### config.mk
export PLATFORM = ihp-sg13g2
export DESIGN_NAME = mistable_frame_sched_flat
export DESIGN_NICKNAME = d
export VERILOG_FILES = /design/src/rtl/mistable_pkg.sv /design/src/rtl/mistable_frame_sched_if.sv /design/src/rtl/mistable_raster_cnt.sv /design/src/rtl/mistable_frame_sched.sv /design/src/flat_wrapper.sv
export SDC_FILE = /design/constraint.sdc
export NUM_CORES = 1
export LEC_CHECK = 0
export BUFFER_PORTS_ARGS = -buffer_cell sg13g2_buf_2
export CORE_UTILIZATION = 50
export DETAILED_ROUTE_END_ITERATION = 8
export HOLD_SLACK_MARGIN = 0.08
export PLACE_DENSITY = 0.82
export SYNTH_ARGS = -nofsm -noshare
export SYNTH_HDL_FRONTEND = slang
export SYNTH_SLANG_ARGS = --single-unit
### constraint.sdc
create_clock -name clk -period 2 [get_ports clk]
set_input_delay 0.4 -clock clk [delete_from_list [all_inputs] [get_ports clk]]
set_output_delay 0.4 -clock clk [all_outputs]
set_load 0.1 [all_outputs]
### src/rtl/mistable_pkg.sv
// rtl/mistable_pkg.sv - shared scheduler state type and coordinate width
package mistable_pkg;

  localparam int COORD_W = 16;

  typedef enum logic [1:0] {
    ST_IDLE   = 2'd0,
    ST_ACTIVE = 2'd1,
    ST_HBLANK = 2'd2,
    ST_VBLANK = 2'd3
  } sched_state_t;

endpackage

### src/rtl/mistable_frame_sched_if.sv
// rtl/mistable_frame_sched_if.sv - coordinate beat stream between scheduler and pixel sink
interface mistable_frame_sched_if;
  import mistable_pkg::*;

  logic               out_valid;
  logic               out_ready;
  logic [COORD_W-1:0] pix_x;
  logic [COORD_W-1:0] pix_y;
  logic               sof;
  logic               eol;
  logic               eof;

  modport master (
    output out_valid, pix_x, pix_y, sof, eol, eof,
    input  out_ready
  );

  modport slave (
    input  out_valid, pix_x, pix_y, sof, eol, eof,
    output out_ready
  );

endinterface

### src/rtl/mistable_raster_cnt.sv
// rtl/mistable_raster_cnt.sv - x/y raster position counter with line/frame end flags
module mistable_raster_cnt
  import mistable_pkg::*;
#(
  parameter int W = 256,
  parameter int H = 240
) (
  input  logic               clk,
  input  logic               rst_n,
  input  logic               clr,
  input  logic               adv,
  output logic [COORD_W-1:0] x,
  output logic [COORD_W-1:0] y,
  output logic               last_x,
  output logic               last_xy
);

  localparam logic [COORD_W-1:0] X_LAST = COORD_W'(W - 1);
  localparam logic [COORD_W-1:0] Y_LAST = COORD_W'(H - 1);

  assign last_x  = (x == X_LAST);
  assign last_xy = last_x && (y == Y_LAST);

  // Step across the line, wrap to the next line, and wrap to (0,0) after the last pixel.
  always_ff @(posedge clk or negedge rst_n) begin
    if (!rst_n) begin
      x <= '0;
      y <= '0;
    end else if (clr) begin
      x <= '0;
      y <= '0;
    end else if (adv) begin
      if (last_x) begin
        x <= '0;
        y <= last_xy ? '0 : y + COORD_W'(1);
      end else begin
        x <= x + COORD_W'(1);
      end
    end
  end

endmodule

### src/rtl/mistable_frame_sched.sv
// rtl/mistable_frame_sched.sv - raster frame scheduler; MISTABLE_SCHED_BLANK_EN adds line/frame blanking
module mistable_frame_sched
  import mistable_pkg::*;
#(
  parameter int W = 256,
  parameter int H = 240
`ifdef MISTABLE_SCHED_BLANK_EN
  ,
  parameter int HBLANK = 16,
  parameter int VBLANK = 64
`endif
) (
  input  logic                          clk,
  input  logic                          rst_n,
  input  logic                          cmd_start,
  input  logic                          cmd_single,
  input  logic                          cmd_stop,
  mistable_frame_sched_if.master        stream,
  output logic                          busy,
  output logic                          frame_done,
  output logic [COORD_W-1:0]            frame_cnt
);

  sched_state_t       state_q;
  sched_state_t       state_d;
  logic               continuous_q;
  logic               continuous_d;
  logic               beat;
  logic               cnt_clr;
  logic [COORD_W-1:0] x;
  logic [COORD_W-1:0] y;
  logic               last_x;
  logic               last_xy;
  logic               frame_done_q;
  logic [15:0]        frame_cnt_q;
`ifdef MISTABLE_SCHED_BLANK_EN
  logic [15:0]        blank_q;
  logic [15:0]        blank_d;
`endif

  assign beat = (state_q == ST_ACTIVE) && stream.out_ready;

  mistable_raster_cnt #(
    .W(W),
    .H(H)
  ) u_raster (
    .clk     (clk),
    .rst_n   (rst_n),
    .clr     (cnt_clr),
    .adv     (beat),
    .x       (x),
    .y       (y),
    .last_x  (last_x),
    .last_xy (last_xy)
  );

  // Next-state logic; the command decode feeds the frame-end decision in the same cycle.
  always_comb begin
    state_d      = state_q;
    continuous_d = continuous_q;
    cnt_clr      = 1'b0;
`ifdef MISTABLE_SCHED_BLANK_EN
    blank_d      = blank_q;
`endif
    if (cmd_stop || cmd_single) begin
      continuous_d = 1'b0;
    end else if (cmd_start) begin
      continuous_d = 1'b1;
    end

    case (state_q)
      ST_IDLE: begin
        cnt_clr = 1'b1;
        if (!cmd_stop && (cmd_single || cmd_start)) begin
          state_d = ST_ACTIVE;
        end
      end
      ST_ACTIVE: begin
        if (beat && last_xy) begin
`ifdef MISTABLE_SCHED_BLANK_EN
          state_d = ST_VBLANK;
          blank_d = 16'(VBLANK - 1);
`else
          state_d = continuous_d ? ST_ACTIVE : ST_IDLE;
`endif
        end
`ifdef MISTABLE_SCHED_BLANK_EN
        else if (beat && last_x) begin
          state_d = ST_HBLANK;
          blank_d = 16'(HBLANK - 1);
        end
`endif
      end
`ifdef MISTABLE_SCHED_BLANK_EN
      ST_HBLANK: begin
        if (blank_q == 16'd0) begin
          state_d = ST_ACTIVE;
        end else begin
          blank_d = blank_q - 16'd1;
        end
      end
      ST_VBLANK: begin
        if (blank_q == 16'd0) begin
          state_d = continuous_d ? ST_ACTIVE : ST_IDLE;
        end else begin
          blank_d = blank_q - 16'd1;
        end
      end
`endif
      default: begin
        state_d = ST_IDLE;
      end
    endcase
  end

  // Scheduler state register.
  always_ff @(posedge clk or negedge rst_n) begin
    if (!rst_n) begin
      state_q      <= ST_IDLE;
      continuous_q <= 1'b0;
`ifdef MISTABLE_SCHED_BLANK_EN
      blank_q      <= 16'd0;
`endif
    end else begin
      state_q      <= state_d;
      continuous_q <= continuous_d;
`ifdef MISTABLE_SCHED_BLANK_EN
      blank_q      <= blank_d;
`endif
    end
  end

  // Completed-frame count and the registered done pulse following the eof beat.
  always_ff @(posedge clk or negedge rst_n) begin
    if (!rst_n) begin
      frame_done_q <= 1'b0;
      frame_cnt_q  <= 16'd0;
    end else begin
      frame_done_q <= beat && last_xy;
      if (beat && last_xy) begin
        frame_cnt_q <= frame_cnt_q + 16'd1;
      end
    end
  end

  assign stream.out_valid = (state_q == ST_ACTIVE);
  assign stream.pix_x     = x;
  assign stream.pix_y     = y;
  assign stream.sof       = stream.out_valid && (x == '0) && (y == '0);
  assign stream.eol       = stream.out_valid && last_x;
  assign stream.eof       = stream.out_valid && last_xy;
  assign busy             = (state_q != ST_IDLE);
  assign frame_done       = frame_done_q;
  assign frame_cnt        = frame_cnt_q;

endmodule

### src/flat_wrapper.sv
// flat-port wrapper written by rule: the top's interface ports become plain ports
module mistable_frame_sched_flat import mistable_pkg::*;
#(
  parameter int W = 256,
  parameter int H = 240

)
  (clk, rst_n, cmd_start, cmd_single, cmd_stop, busy, frame_done, frame_cnt, stream_out_valid, stream_pix_x, stream_pix_y, stream_sof, stream_eol, stream_eof, stream_out_ready);
  mistable_frame_sched_if stream_i ();
  input  logic clk;
  input  logic rst_n;
  input  logic cmd_start;
  input  logic cmd_single;
  input  logic cmd_stop;
  output logic busy;
  output logic frame_done;
  output logic [COORD_W-1:0] frame_cnt;
  output wire logic [$bits(stream_i.out_valid)-1:0] stream_out_valid;
  output wire logic [$bits(stream_i.pix_x)-1:0] stream_pix_x;
  output wire logic [$bits(stream_i.pix_y)-1:0] stream_pix_y;
  output wire logic [$bits(stream_i.sof)-1:0] stream_sof;
  output wire logic [$bits(stream_i.eol)-1:0] stream_eol;
  output wire logic [$bits(stream_i.eof)-1:0] stream_eof;
  input wire logic [$bits(stream_i.out_ready)-1:0] stream_out_ready;
  assign stream_out_valid = stream_i.out_valid;
  assign stream_pix_x = stream_i.pix_x;
  assign stream_pix_y = stream_i.pix_y;
  assign stream_sof = stream_i.sof;
  assign stream_eol = stream_i.eol;
  assign stream_eof = stream_i.eof;
  assign stream_i.out_ready = stream_out_ready;
  mistable_frame_sched #(.W(W), .H(H)) u_core (.clk(clk), .rst_n(rst_n), .cmd_start(cmd_start), .cmd_single(cmd_single), .cmd_stop(cmd_stop), .stream(stream_i), .busy(busy), .frame_done(frame_done), .frame_cnt(frame_cnt));
endmodule
==> results of run 1 <==
-- synth_stat cells --
| master | n | area share, % |
|---|---|---|
| mux2_1 | 1 | 0.38 |
| buf_1 | 7 | 1.1 |
| inv_1 | 12 | 1.4 |
| a21oi_1 | 3 | 0.57 |
| nor2_1 | 43 | 6.5 |
| or4_1 | 2 | 0.61 |
| buf_2 | 1 | 0.19 |
| nand2_2 | 2 | 0.45 |
| or2_1 | 1 | 0.19 |
| and4_1 | 7 | 2.1 |
| dfrbpq_1 | 51 | 52 |
| and2_1 | 8 | 1.5 |
| xor2_1 | 18 | 5.5 |
| buf_4 | 1 | 0.30 |
| nor3_2 | 6 | 2.0 |
| nor3_1 | 8 | 1.5 |
| a22oi_1 | 1 | 0.23 |
| o21ai_1 | 3 | 0.57 |
| xnor2_1 | 24 | 7.3 |
| nand2_1 | 12 | 1.8 |
| nor4_1 | 13 | 3.0 |
| nor4_2 | 4 | 1.8 |
| nand4_1 | 17 | 3.9 |
| nand3_1 | 24 | 4.5 |
| and3_1 | 2 | 0.53 |
-- worst register-to-register path: cells and delay by family, from the launching register on --
kind | cells | stage delay [ns]
flip-flops | 1 | 0.23
AND/OR/NAND/NOR | 4 | 0.85
XOR/XNOR | 1 | 0.14
buffers and inverters | 1 | 0.18
-- state kept, by name, summed over array words and instances (netlist names) --
signal               count
u_core.frame_cnt        16
u_core.continuous_q      1
u_core.u_raster.y       16
u_core.state_q           1
u_core.frame_done        1
u_core.u_raster.x       16
-- layout make-up --
cell class,count,area [um2]
Clock inverter,5,27.22
Fill cell,458,3640
Multi-Input combinational cell,199,2163
Clock buffer,11,145.2
Sequential cell,51,2509
Timing Repair Buffer,76,658.6
Inverter,12,65.32
-- per-stage QoR --
step | util [%] | instances
floorplan | - | 271
global placement | 58.60 | 338
detailed placement | 58.60 | 338
CTS | 60.47 | 354
global route | 60.47 | 354
finish | 60.47 | 354
-- worst paths after layout --
path / endpoint / slack [ns] / cells past startpoint
hold reg to reg: u_core.frame_cnt[9] / 0.29 / 1
setup reg to reg: u_core.frame_cnt[8] / 0.46 / 6
max in group asynchronous: u_core.u_raster.x[7] / 1.16 / 3
setup / recovery: stream_eof / 0.13 / 5
hold / removal: u_core.frame_cnt[9] / 0.29 / 1
min in group asynchronous: u_core.u_raster.x[15] / 0.52 / 2
-- power by group through the flow --
stage | combinational, mW | sequential [mW] | clock, mW
CTS | 0.398 | 1.53 | 0.415
detailed placement | 0.397 | 1.55 | 0
floorplan | 0.0784 | 1.76 | 0
global placement | 0.393 | 1.54 | 0
finish | 0.394 | 1.53 | 0.405
global route | 0.416 | 1.54 | 0.455
-- layout by cell type (no fill, tap or decap) --
cell type,n
a21oi_1,3
a22oi_1,1
and2_1,7
and2_2,1
and3_1,2
and4_1,7
buf_1,19
buf_2,59
buf_4,9
dfrbpq_1,45
dfrbpq_2,6
inv_1,17
mux2_1,1
nand2_1,12
nand2_2,2
nand3_1,24
nand4_1,17
nor2_1,43
nor3_1,7
nor3_2,7
nor4_1,13
nor4_2,4
o21ai_1,3
or2_1,1
or4_1,2
xnor2_1,24
xor2_1,18
-- logic make-up after synthesis --
logic type | count (synthesis) | synth area share (%)
AOI/OAI and AO/OA | 7 | 1.362
xor gates and xnor gates | 42 | 12.72
buffers and inverters | 21 | 2.916
and+or+nand+nor | 149 | 30.48
muxes | 1 | 0.3786
DFF | 51 | 52.14
-- per-layer routing --
metal / wire length (um) / track usage [%] / vias up
Metal1: - / - / 1146
Metal2: 4588 / 18.18 / 968
Metal3: 4248 / 11.33 / 60
Metal4: 311 / 0.1068 / 0
Metal5: 0 / 0 / -
==> impl_metrics.env, run 1 <==
export IMPL_synth_cell_type_count=25
export IMPL_die_area_um2=17660
export IMPL_cts_resized=0
export IMPL_ios=60
export IMPL_setup_violations=0
export IMPL_clock_sinks=51
export IMPL_drive_gt1_share_pct=24.86
export IMPL_fin_crit_sh_pct=93.39
export IMPL_viasPerCell=6.141
export IMPL_row_count=25
export IMPL_syn_nets=277
export IMPL_pwr_share_clk_pct=17.4
export IMPL_grt_usage_pct=7.192
export IMPL_rsz0062_at_grt="no"
export IMPL_drt_iter0_markers=160
export IMPL_worstReg2RegStart="u_core.u_raster.y[10]"
export IMPL_critPathArrivalTime_ns=1.47
export IMPL_clkSlewWorstSetupHoldPaths_ns=0.05
export IMPL_min_delay_path_class="reg -> reg"
export IMPL_hold_ws_ns=0.2906
export IMPL_postSynthCellCount=271
export IMPL_fin_area_um2=5568
export IMPL_vias=2174
export IMPL_grt_pass1_wl_um=14340
export IMPL_clock_skew_ns=0.008417
export IMPL_synth_area_um2=4792
export IMPL_internal_power_mw=1.733
export IMPL_post_place_ws_ns=0.3899
export IMPL_share_comb_of_total_power_pct=16.9
export IMPL_p_sw_uw=596.6
export IMPL_cts_tree="built"
export IMPL_antenna_found_initial=0
export IMPL_crit_start="u_core.u_raster.x[12]"
export IMPL_timing_final_ws_setup_ns=0.1322
export IMPL_place_congestion=0.5033
export IMPL_status="completed"
export IMPL_cts_setup_buffers=0
export IMPL_slew_headroom_pct=84.29
export IMPL_hold_violations=0
export IMPL_cts_htree_levels=3
export IMPL_antenna_left=0
export IMPL_start_util_pct=52.04
export IMPL_cp_slowest_cell="dfrbpq_1"
export IMPL_max_stage_delay_ns=0.25
export IMPL_die_h_um=132.9
export IMPL_drv_fanout=0
export IMPL_n_antenna_cell=0
export IMPL_drt_pass1_iterations=5
export IMPL_syn_area_per_cell_um2=17.68
export IMPL_cts_made_buffers=9
export IMPL_tap_cells=0
export IMPL_crit_buf_inv=1
export IMPL_yosysWarnings=1
export IMPL_cap_violations=0
export IMPL_crit_family="simple AND/OR/NAND/NOR gates"
export IMPL_cts_hold_buf=0
export IMPL_cp_start_kind="register"
export IMPL_ir_worst_vdd_uv=4350
export IMPL_power_density_nw_per_um2=418.5
export IMPL_place_area_um2=5396
export IMPL_required_ns=1.60
export IMPL_gr_total_overflow=0
export IMPL_critical_path_class="reg -> out"
export IMPL_port_buffers=59
export IMPL_area_growth_pct=16.21
export IMPL_worst_pin_slew_ns=0.3940
export IMPL_yosysSeqAreaShare_pct=52.14
export IMPL_nets=355
export IMPL_ys_ff_latch=51
export IMPL_totalPowerFinal_mw=2.330
export IMPL_cp_cell_sequence="nor4_2 > nand3_1 > nor3_2 > and2_2 > buf_2"
export IMPL_clock_latency_ns=0.23
export IMPL_wire_per_inst_um=25.84
export IMPL_slew_violations=0
export IMPL_die_x_um=132.9
export IMPL_p_leak_nw=260.3
export IMPL_worstSetupEndpointType="output pin"
export IMPL_cts_root_buf="buf_4"
export IMPL_dpl_hpwl_um=7198
export IMPL_fmax_ghz=0.5354
export IMPL_setup_tns_final_ns=0
export IMPL_drc=0
export IMPL_first_global_vias=2196
export IMPL_wl_um=9148
export IMPL_swShare_pct=25.60
export IMPL_min_from="u_core.frame_cnt[9]"
export IMPL_seq_power_share_pct=65.7
export IMPL_path_max_fanout=6
export IMPL_clock_path_buffers=2
export IMPL_post_route_min_period_ns=1.868
export IMPL_coreArea_um2=9208
export IMPL_grt_max_degree=9
No activity file was read; power rests on OpenSTA's default activity.
==> run 2, diff against run 1 <==
Settings changed: SYNTH_HIERARCHICAL from default to 1.
==> impl_metrics.env, run 2 <==
export IMPL_netlist_area_leader_share_pct=52.88
export IMPL_hold_ws_ns=0.2895
export IMPL_port_buffers=59
export IMPL_die_x_um=132.2
export IMPL_syn_nets=272
export IMPL_rsz0062_at_grt="no"
export IMPL_p_leak_nw=250.8
export IMPL_slew_headroom_pct=86.06
export IMPL_drive_gt1_share_pct=26.63
export IMPL_final_cell_mix="buf_2, nor2_1, dfrbpq_1"
export IMPL_min_from="u_core/frame_cnt[15]"
export IMPL_cts_htree_levels=3
export IMPL_synth_cell_type_count=26
export IMPL_final_cells=353
export IMPL_wl_metal3_um=4030
export IMPL_area_growth_pct=17.32
export IMPL_layout_commonest_cell="buf_2"
export IMPL_clkSlewWorstSetupHoldPaths_ns=0.05
export IMPL_critPathArrivalTime_ns=1.46
export IMPL_critical_path_class="reg -> out"
export IMPL_cts_tree="built"
export IMPL_crit_start="u_core/u_raster/y[0]"
export IMPL_clock_sinks=51
export IMPL_slew_violations=0
export IMPL_r2r_setup_slack_ns=0.16
export IMPL_coreArea_um2=9117
export IMPL_timing_final_ws_setup_ns=0.1409
export IMPL_synth_area_leaders="dfrbpq_1, xnor2_1, nor2_1"
export IMPL_ir_worst_vdd_uv=2409
export IMPL_yosysWarnings=5
export IMPL_start_util_pct=51.82
export IMPL_dp_cells=335
export IMPL_cts_root_buf="buf_4"
export IMPL_cp_slowest_cell="and4_1"
export IMPL_cp_start_kind="register"
export IMPL_required_ns=1.60
export IMPL_wire_per_inst_um=26.23
export IMPL_die_h_um=132.2
export IMPL_yosysSeqAreaShare_pct=52.88
export IMPL_multi_input_area_um2=2061
export IMPL_worstSetupEndpointType="output pin"
export IMPL_grt_max_degree=9
export IMPL_place_congestion=0.5329
export IMPL_antenna_found_initial=0
export IMPL_grt_pass1_wl_um=14640
export IMPL_viasPerCell=6.227
export IMPL_ys_flop_type="dfrbpq_1"
export IMPL_cap_violations=0
export IMPL_seqCellArea_um2=2533
export IMPL_drc=0
export IMPL_max_stage_delay_ns=0.26
export IMPL_grt_usage_pct=7.501
export IMPL_vias=2198
export IMPL_syn_area_per_cell_um2=17.76
export IMPL_nets=355
export IMPL_drv_fanout=0
export IMPL_worst_pin_slew_ns=0.3494
export IMPL_cts_hold_buf=0
export IMPL_ys_ff_latch=51
export IMPL_fillers=479
export IMPL_post_place_ws_ns=0.1243
export IMPL_post_route_min_period_ns=1.859
export IMPL_clock_path_buffers=2
export IMPL_r2r_cells=8
export IMPL_setup_tns_final_ns=0
export IMPL_antenna_left=0
export IMPL_first_global_vias=2234
export IMPL_synth_top_cell_by_area="dfrbpq_1"
export IMPL_ios=60
export IMPL_row_count=25
export IMPL_min_delay_path_class="reg -> reg"
export IMPL_cts_made_buffers=9
export IMPL_holdPathStages=1
export IMPL_min_to="u_core/frame_cnt[15]"
export IMPL_wl_um=9260
export IMPL_fin_crit_sh_pct=92.96
export IMPL_fmax_ghz=0.5379
export IMPL_cts_resized=0
export IMPL_n_antenna_cell=0
export IMPL_drt_iter0_markers=171
export IMPL_wl_metal2_um=4720
export IMPL_dpl_hpwl_um=7136
export IMPL_path_max_fanout=7
export IMPL_setup_violations=0
export IMPL_cp_cell_sequence="and4_1 > nand2_1 > or4_1 > inv_1 > and2_1 > buf_2"
export IMPL_status="completed"
export IMPL_postSynthCellCount=266
export IMPL_synth_common_cells="dfrbpq_1, nor2_1, xnor2_1"
export IMPL_worstReg2RegStart="u_core/u_raster/y[0]"
export IMPL_gr_total_overflow=0
export IMPL_crit_family="simple AND/OR/NAND/NOR gates"
export IMPL_crit_buf_inv=2
export IMPL_hold_violations=0
export IMPL_power_density_nw_per_um2=418.7
export IMPL_r2r_end="u_core/frame_cnt[9]"
export IMPL_utilization_pct=60.80
export IMPL_synth_most_common_cell="dfrbpq_1"
export IMPL_die_area_um2=17480
export IMPL_tap_cells=0
export IMPL_clock_latency_ns=0.23
export IMPL_synth_area_um2=4725
export IMPL_clock_skew_ns=0.005900
export IMPL_dr_wl_metal4_um=483
export IMPL_drt_pass1_iterations=4
[run 2: metrics by stage]
step / power (mW) / instance area, um2
4_1_cts: 2.335 / 5521
6_report: 2.321 / 5543
5_1_grt: 2.398 / 5543
3_5_place_dp: 1.941 / 5356
2_1_floorplan: 1.837 / 4770
3_3_place_gp: 1.933 / 5356
[run 2: power breakdown]
group,total (mW),switching (mW),internal (mW)
clock network,0.400,0.220,0.179
registers,1.54,0.0740,1.47
logic,0.379,0.289,0.0898
[run 2: repair_timing]
item,CTS,global route
setup endpoints to repair,0,7
setup buffers,0,3
hold endpoints to repair,0,0
[run 2: kinds of logic (layout without fill, tap and decap cells)]
family / count (synthesis) / after routing / share of synthesized area (%)
AO/OA/AOI/OAI: 13 / 13 / 2.800
XOR/XNOR: 42 / 42 / 12.90
buffers and inverters: 25 / 112 / 3.725
flip-flops: 51 / 51 / 52.88
AND/OR/NAND/NOR: 135 / 135 / 27.69
[run 2: cell type report]
type	instances	share of cell area (%)
sequential	51	45.70
clock inverter	5	0.4910
timing repair buffer	82	12.67
inverter	15	1.473
multi-input combinational	190	37.18
clock buffer	10	2.488
[run 2: worst max path at each step]
stage,end,slack [ns],depth (start not counted)
6_report,stream_eof,0.14,6
5_1_grt,stream_eof,0.04,6
4_1_cts,stream_eof,0.03,6
3_5_place_dp,u_core/frame_cnt[9],0.12,8
3_3_place_gp,u_core/frame_cnt[9],0.21,8
2_1_floorplan,u_core/frame_cnt[9],0.004,10
[run 2: worst register-to-register path, delay by kind of cell, from the launching register on]
family / cells / stage delay, ns
xor+xnor: 1 / 0.12
buf+inv: 1 / 0.08
flops: 1 / 0.23
simple gates: 6 / 1.30
[run 2: layer usage]
| metal | GRT usage (%) | share of wire [%] |
|---|---|---|
| Metal2 | 19.12 | 51 |
| Metal3 | 11.44 | 44 |
| Metal4 | 0.4591 | 5.2 |
| Metal5 | 0 | 0.27 |
==> run 3, diff against run 2 <==
Settings changed: ABC_CLOCK_PERIOD_IN_PS from default to 2000, CAP_MARGIN from default to 0, CORE_UTILIZATION 50 to 53, PLACE_DENSITY 0.82 to 0.86.
==> impl_metrics.env, run 3 (synthesis results as in run 2) <==
export IMPL_antenna_found_initial=0
export IMPL_cts_made_buffers=9
export IMPL_fin_crit_sh_pct=91.94
export IMPL_start_util_pct=55.36
export IMPL_min_from="u_core/frame_cnt[15]"
export IMPL_drt_pass1_iterations=4
export IMPL_dpl_hpwl_um=6991
export IMPL_clock_sinks=51
export IMPL_worst_pin_slew_ns=0.3672
export IMPL_nets=350
export IMPL_drc=0
export IMPL_tap_cells=0
export IMPL_power_density_nw_per_um2=420.2
export IMPL_drv_fanout=0
export IMPL_wl_metal3_um=4012
export IMPL_p_sw_uw=577.3
export IMPL_min_delay_path_class="reg -> reg"
export IMPL_area_growth_pct=16.55
export IMPL_layout_commonest_cell="buf_2"
export IMPL_crit_start="u_core/u_raster/x[12]"
export IMPL_path_max_fanout=5
export IMPL_required_ns=1.60
export IMPL_cts_setup_buffers=0
export IMPL_clock_latency_ns=0.23
export IMPL_cts_resized=0
export IMPL_cts_hold_buf=0
export IMPL_antenna_left=0
export IMPL_pwr_share_clk_pct=17.0
export IMPL_cp_start_kind="register"
export IMPL_seq_power_share_pct=66.7
export IMPL_die_h_um=129.4
export IMPL_viasPerCell=6.310
export IMPL_first_global_vias=2217
export IMPL_rsz0062_at_grt="no"
export IMPL_drt_iter0_markers=156
export IMPL_ir_worst_vdd_uv=2489
export IMPL_fillers=429
export IMPL_dr_wl_metal4_um=329
export IMPL_final_cells=348
export IMPL_cts_htree_levels=3
export IMPL_hold_violations=0
export IMPL_internal_power_mw=1.736
export IMPL_setup_violations=0
export IMPL_top_layer="Metal4"
export IMPL_critical_path_class="reg -> out"
export IMPL_slew_headroom_pct=85.36
export IMPL_cts_root_buf="buf_4"
export IMPL_swShare_pct=24.95
export IMPL_share_comb_of_total_power_pct=16.3
export IMPL_critPathArrivalTime_ns=1.44
export IMPL_post_route_min_period_ns=1.839
export IMPL_grt_pass1_wl_um=14290
export IMPL_row_count=24
export IMPL_grt_max_degree=9
export IMPL_wl_um=8979
export IMPL_place_congestion=0.5228
export IMPL_r2r_setup_slack_ns=0.23
export IMPL_slew_violations=0
export IMPL_clkSlewWorstSetupHoldPaths_ns=0.05
export IMPL_gr_total_overflow=0
export IMPL_min_to="u_core/frame_cnt[15]"
export IMPL_grt_usage_pct=7.682
export IMPL_worstReg2RegStart="u_core/u_raster/x[12]"
export IMPL_clock_skew_ns=0.002789
export IMPL_n_antenna_cell=0
export IMPL_die_x_um=129.4
export IMPL_p_leak_nw=216.6
export IMPL_port_buffers=59
export IMPL_die_area_um2=16750
export IMPL_wl_metal2_um=4637
export IMPL_final_cell_mix="buf_2, nor2_1, dfrbpq_1"
export IMPL_setup_tns_final_ns=0
export IMPL_r2r_cells=8
export IMPL_fmax_ghz=0.5439
export IMPL_vias=2196
export IMPL_cts_tree="built"
export IMPL_holdPathStages=1
export IMPL_cap_violations=0
export IMPL_ios=60
export IMPL_dp_cells=333
export IMPL_utilization_pct=64.52
export IMPL_coreArea_um2=8535
export IMPL_wire_per_inst_um=25.80
export IMPL_drive_gt1_share_pct=27.01
export IMPL_r2r_end="u_core/frame_cnt[9]"
export IMPL_status="completed"
export IMPL_clock_path_buffers=2
export IMPL_worstSetupEndpointType="output pin"
-- run 3: area by class of cell --
class / instances / area (um2) / share of cell area, %
flip-flops and latches: 51 / 2533 / 46.00
multi-input cells: 190 / 2061 / 37.43
repair buffers: 77 / 665.9 / 12.09
clock buffers: 10 / 137.9 / 2.504
inverters: 15 / 81.65 / 1.483
clock inverters: 5 / 27.22 / 0.4942
-- run 3: worst max path at each step --
stage                                      to  slack [ns]  cells after the start
after detailed placement  u_core/frame_cnt[9]        0.25                      8
after global placement    u_core/frame_cnt[9]        0.29                      8
after floorplan           u_core/frame_cnt[9]       0.004                     10
final                              stream_eof        0.16                      6
after global routing               stream_eof        0.02                      6
after CTS                          stream_eof        0.16                      6
-- run 3: power groups by stage --
| stage | registers [mW] | clock network [mW] | logic, mW |
|---|---|---|---|
| final | 1.54 | 0.394 | 0.377 |
| after global routing | 1.55 | 0.443 | 0.393 |
| after CTS | 1.54 | 0.409 | 0.381 |
| after detailed placement | 1.56 | 0 | 0.378 |
| after global placement | 1.56 | 0 | 0.377 |
| after floorplan | 1.76 | 0 | 0.0798 |
-- run 3: worst max-delay path, stage by stage (launching register included) --
cell and delay (ns):
dfrbpq_2 0.22, nor4_2 0.18, nand4_1 0.16, or4_1 0.26
inv_1 0.07, and2_1 0.10, buf_2 0.21
-- run 3: per-layer routing --
metal	global-route usage (%)	vias up
Metal5	0	-
Metal3	11.73	68
Metal4	0.05719	0
Metal1	-	1120
Metal2	19.90	1008
-- run 3: per-stage QoR --
| stage | hold slack [ns] | area (um2) | worst slack [ns] | power (mW) |
|---|---|---|---|---|
| 2_1_floorplan | 0.3298 | 4770 | 0.004128 | 1.837 |
| 3_3_place_gp | 0.2716 | 5342 | 0.2937 | 1.933 |
| 3_5_place_dp | 0.2821 | 5342 | 0.2505 | 1.938 |
| 4_1_cts | 0.2963 | 5507 | 0.1587 | 2.329 |
| 5_1_grt | 0.3118 | 5507 | 0.02092 | 2.386 |
| 6_report | 0.2955 | 5507 | 0.1613 | 2.314 |
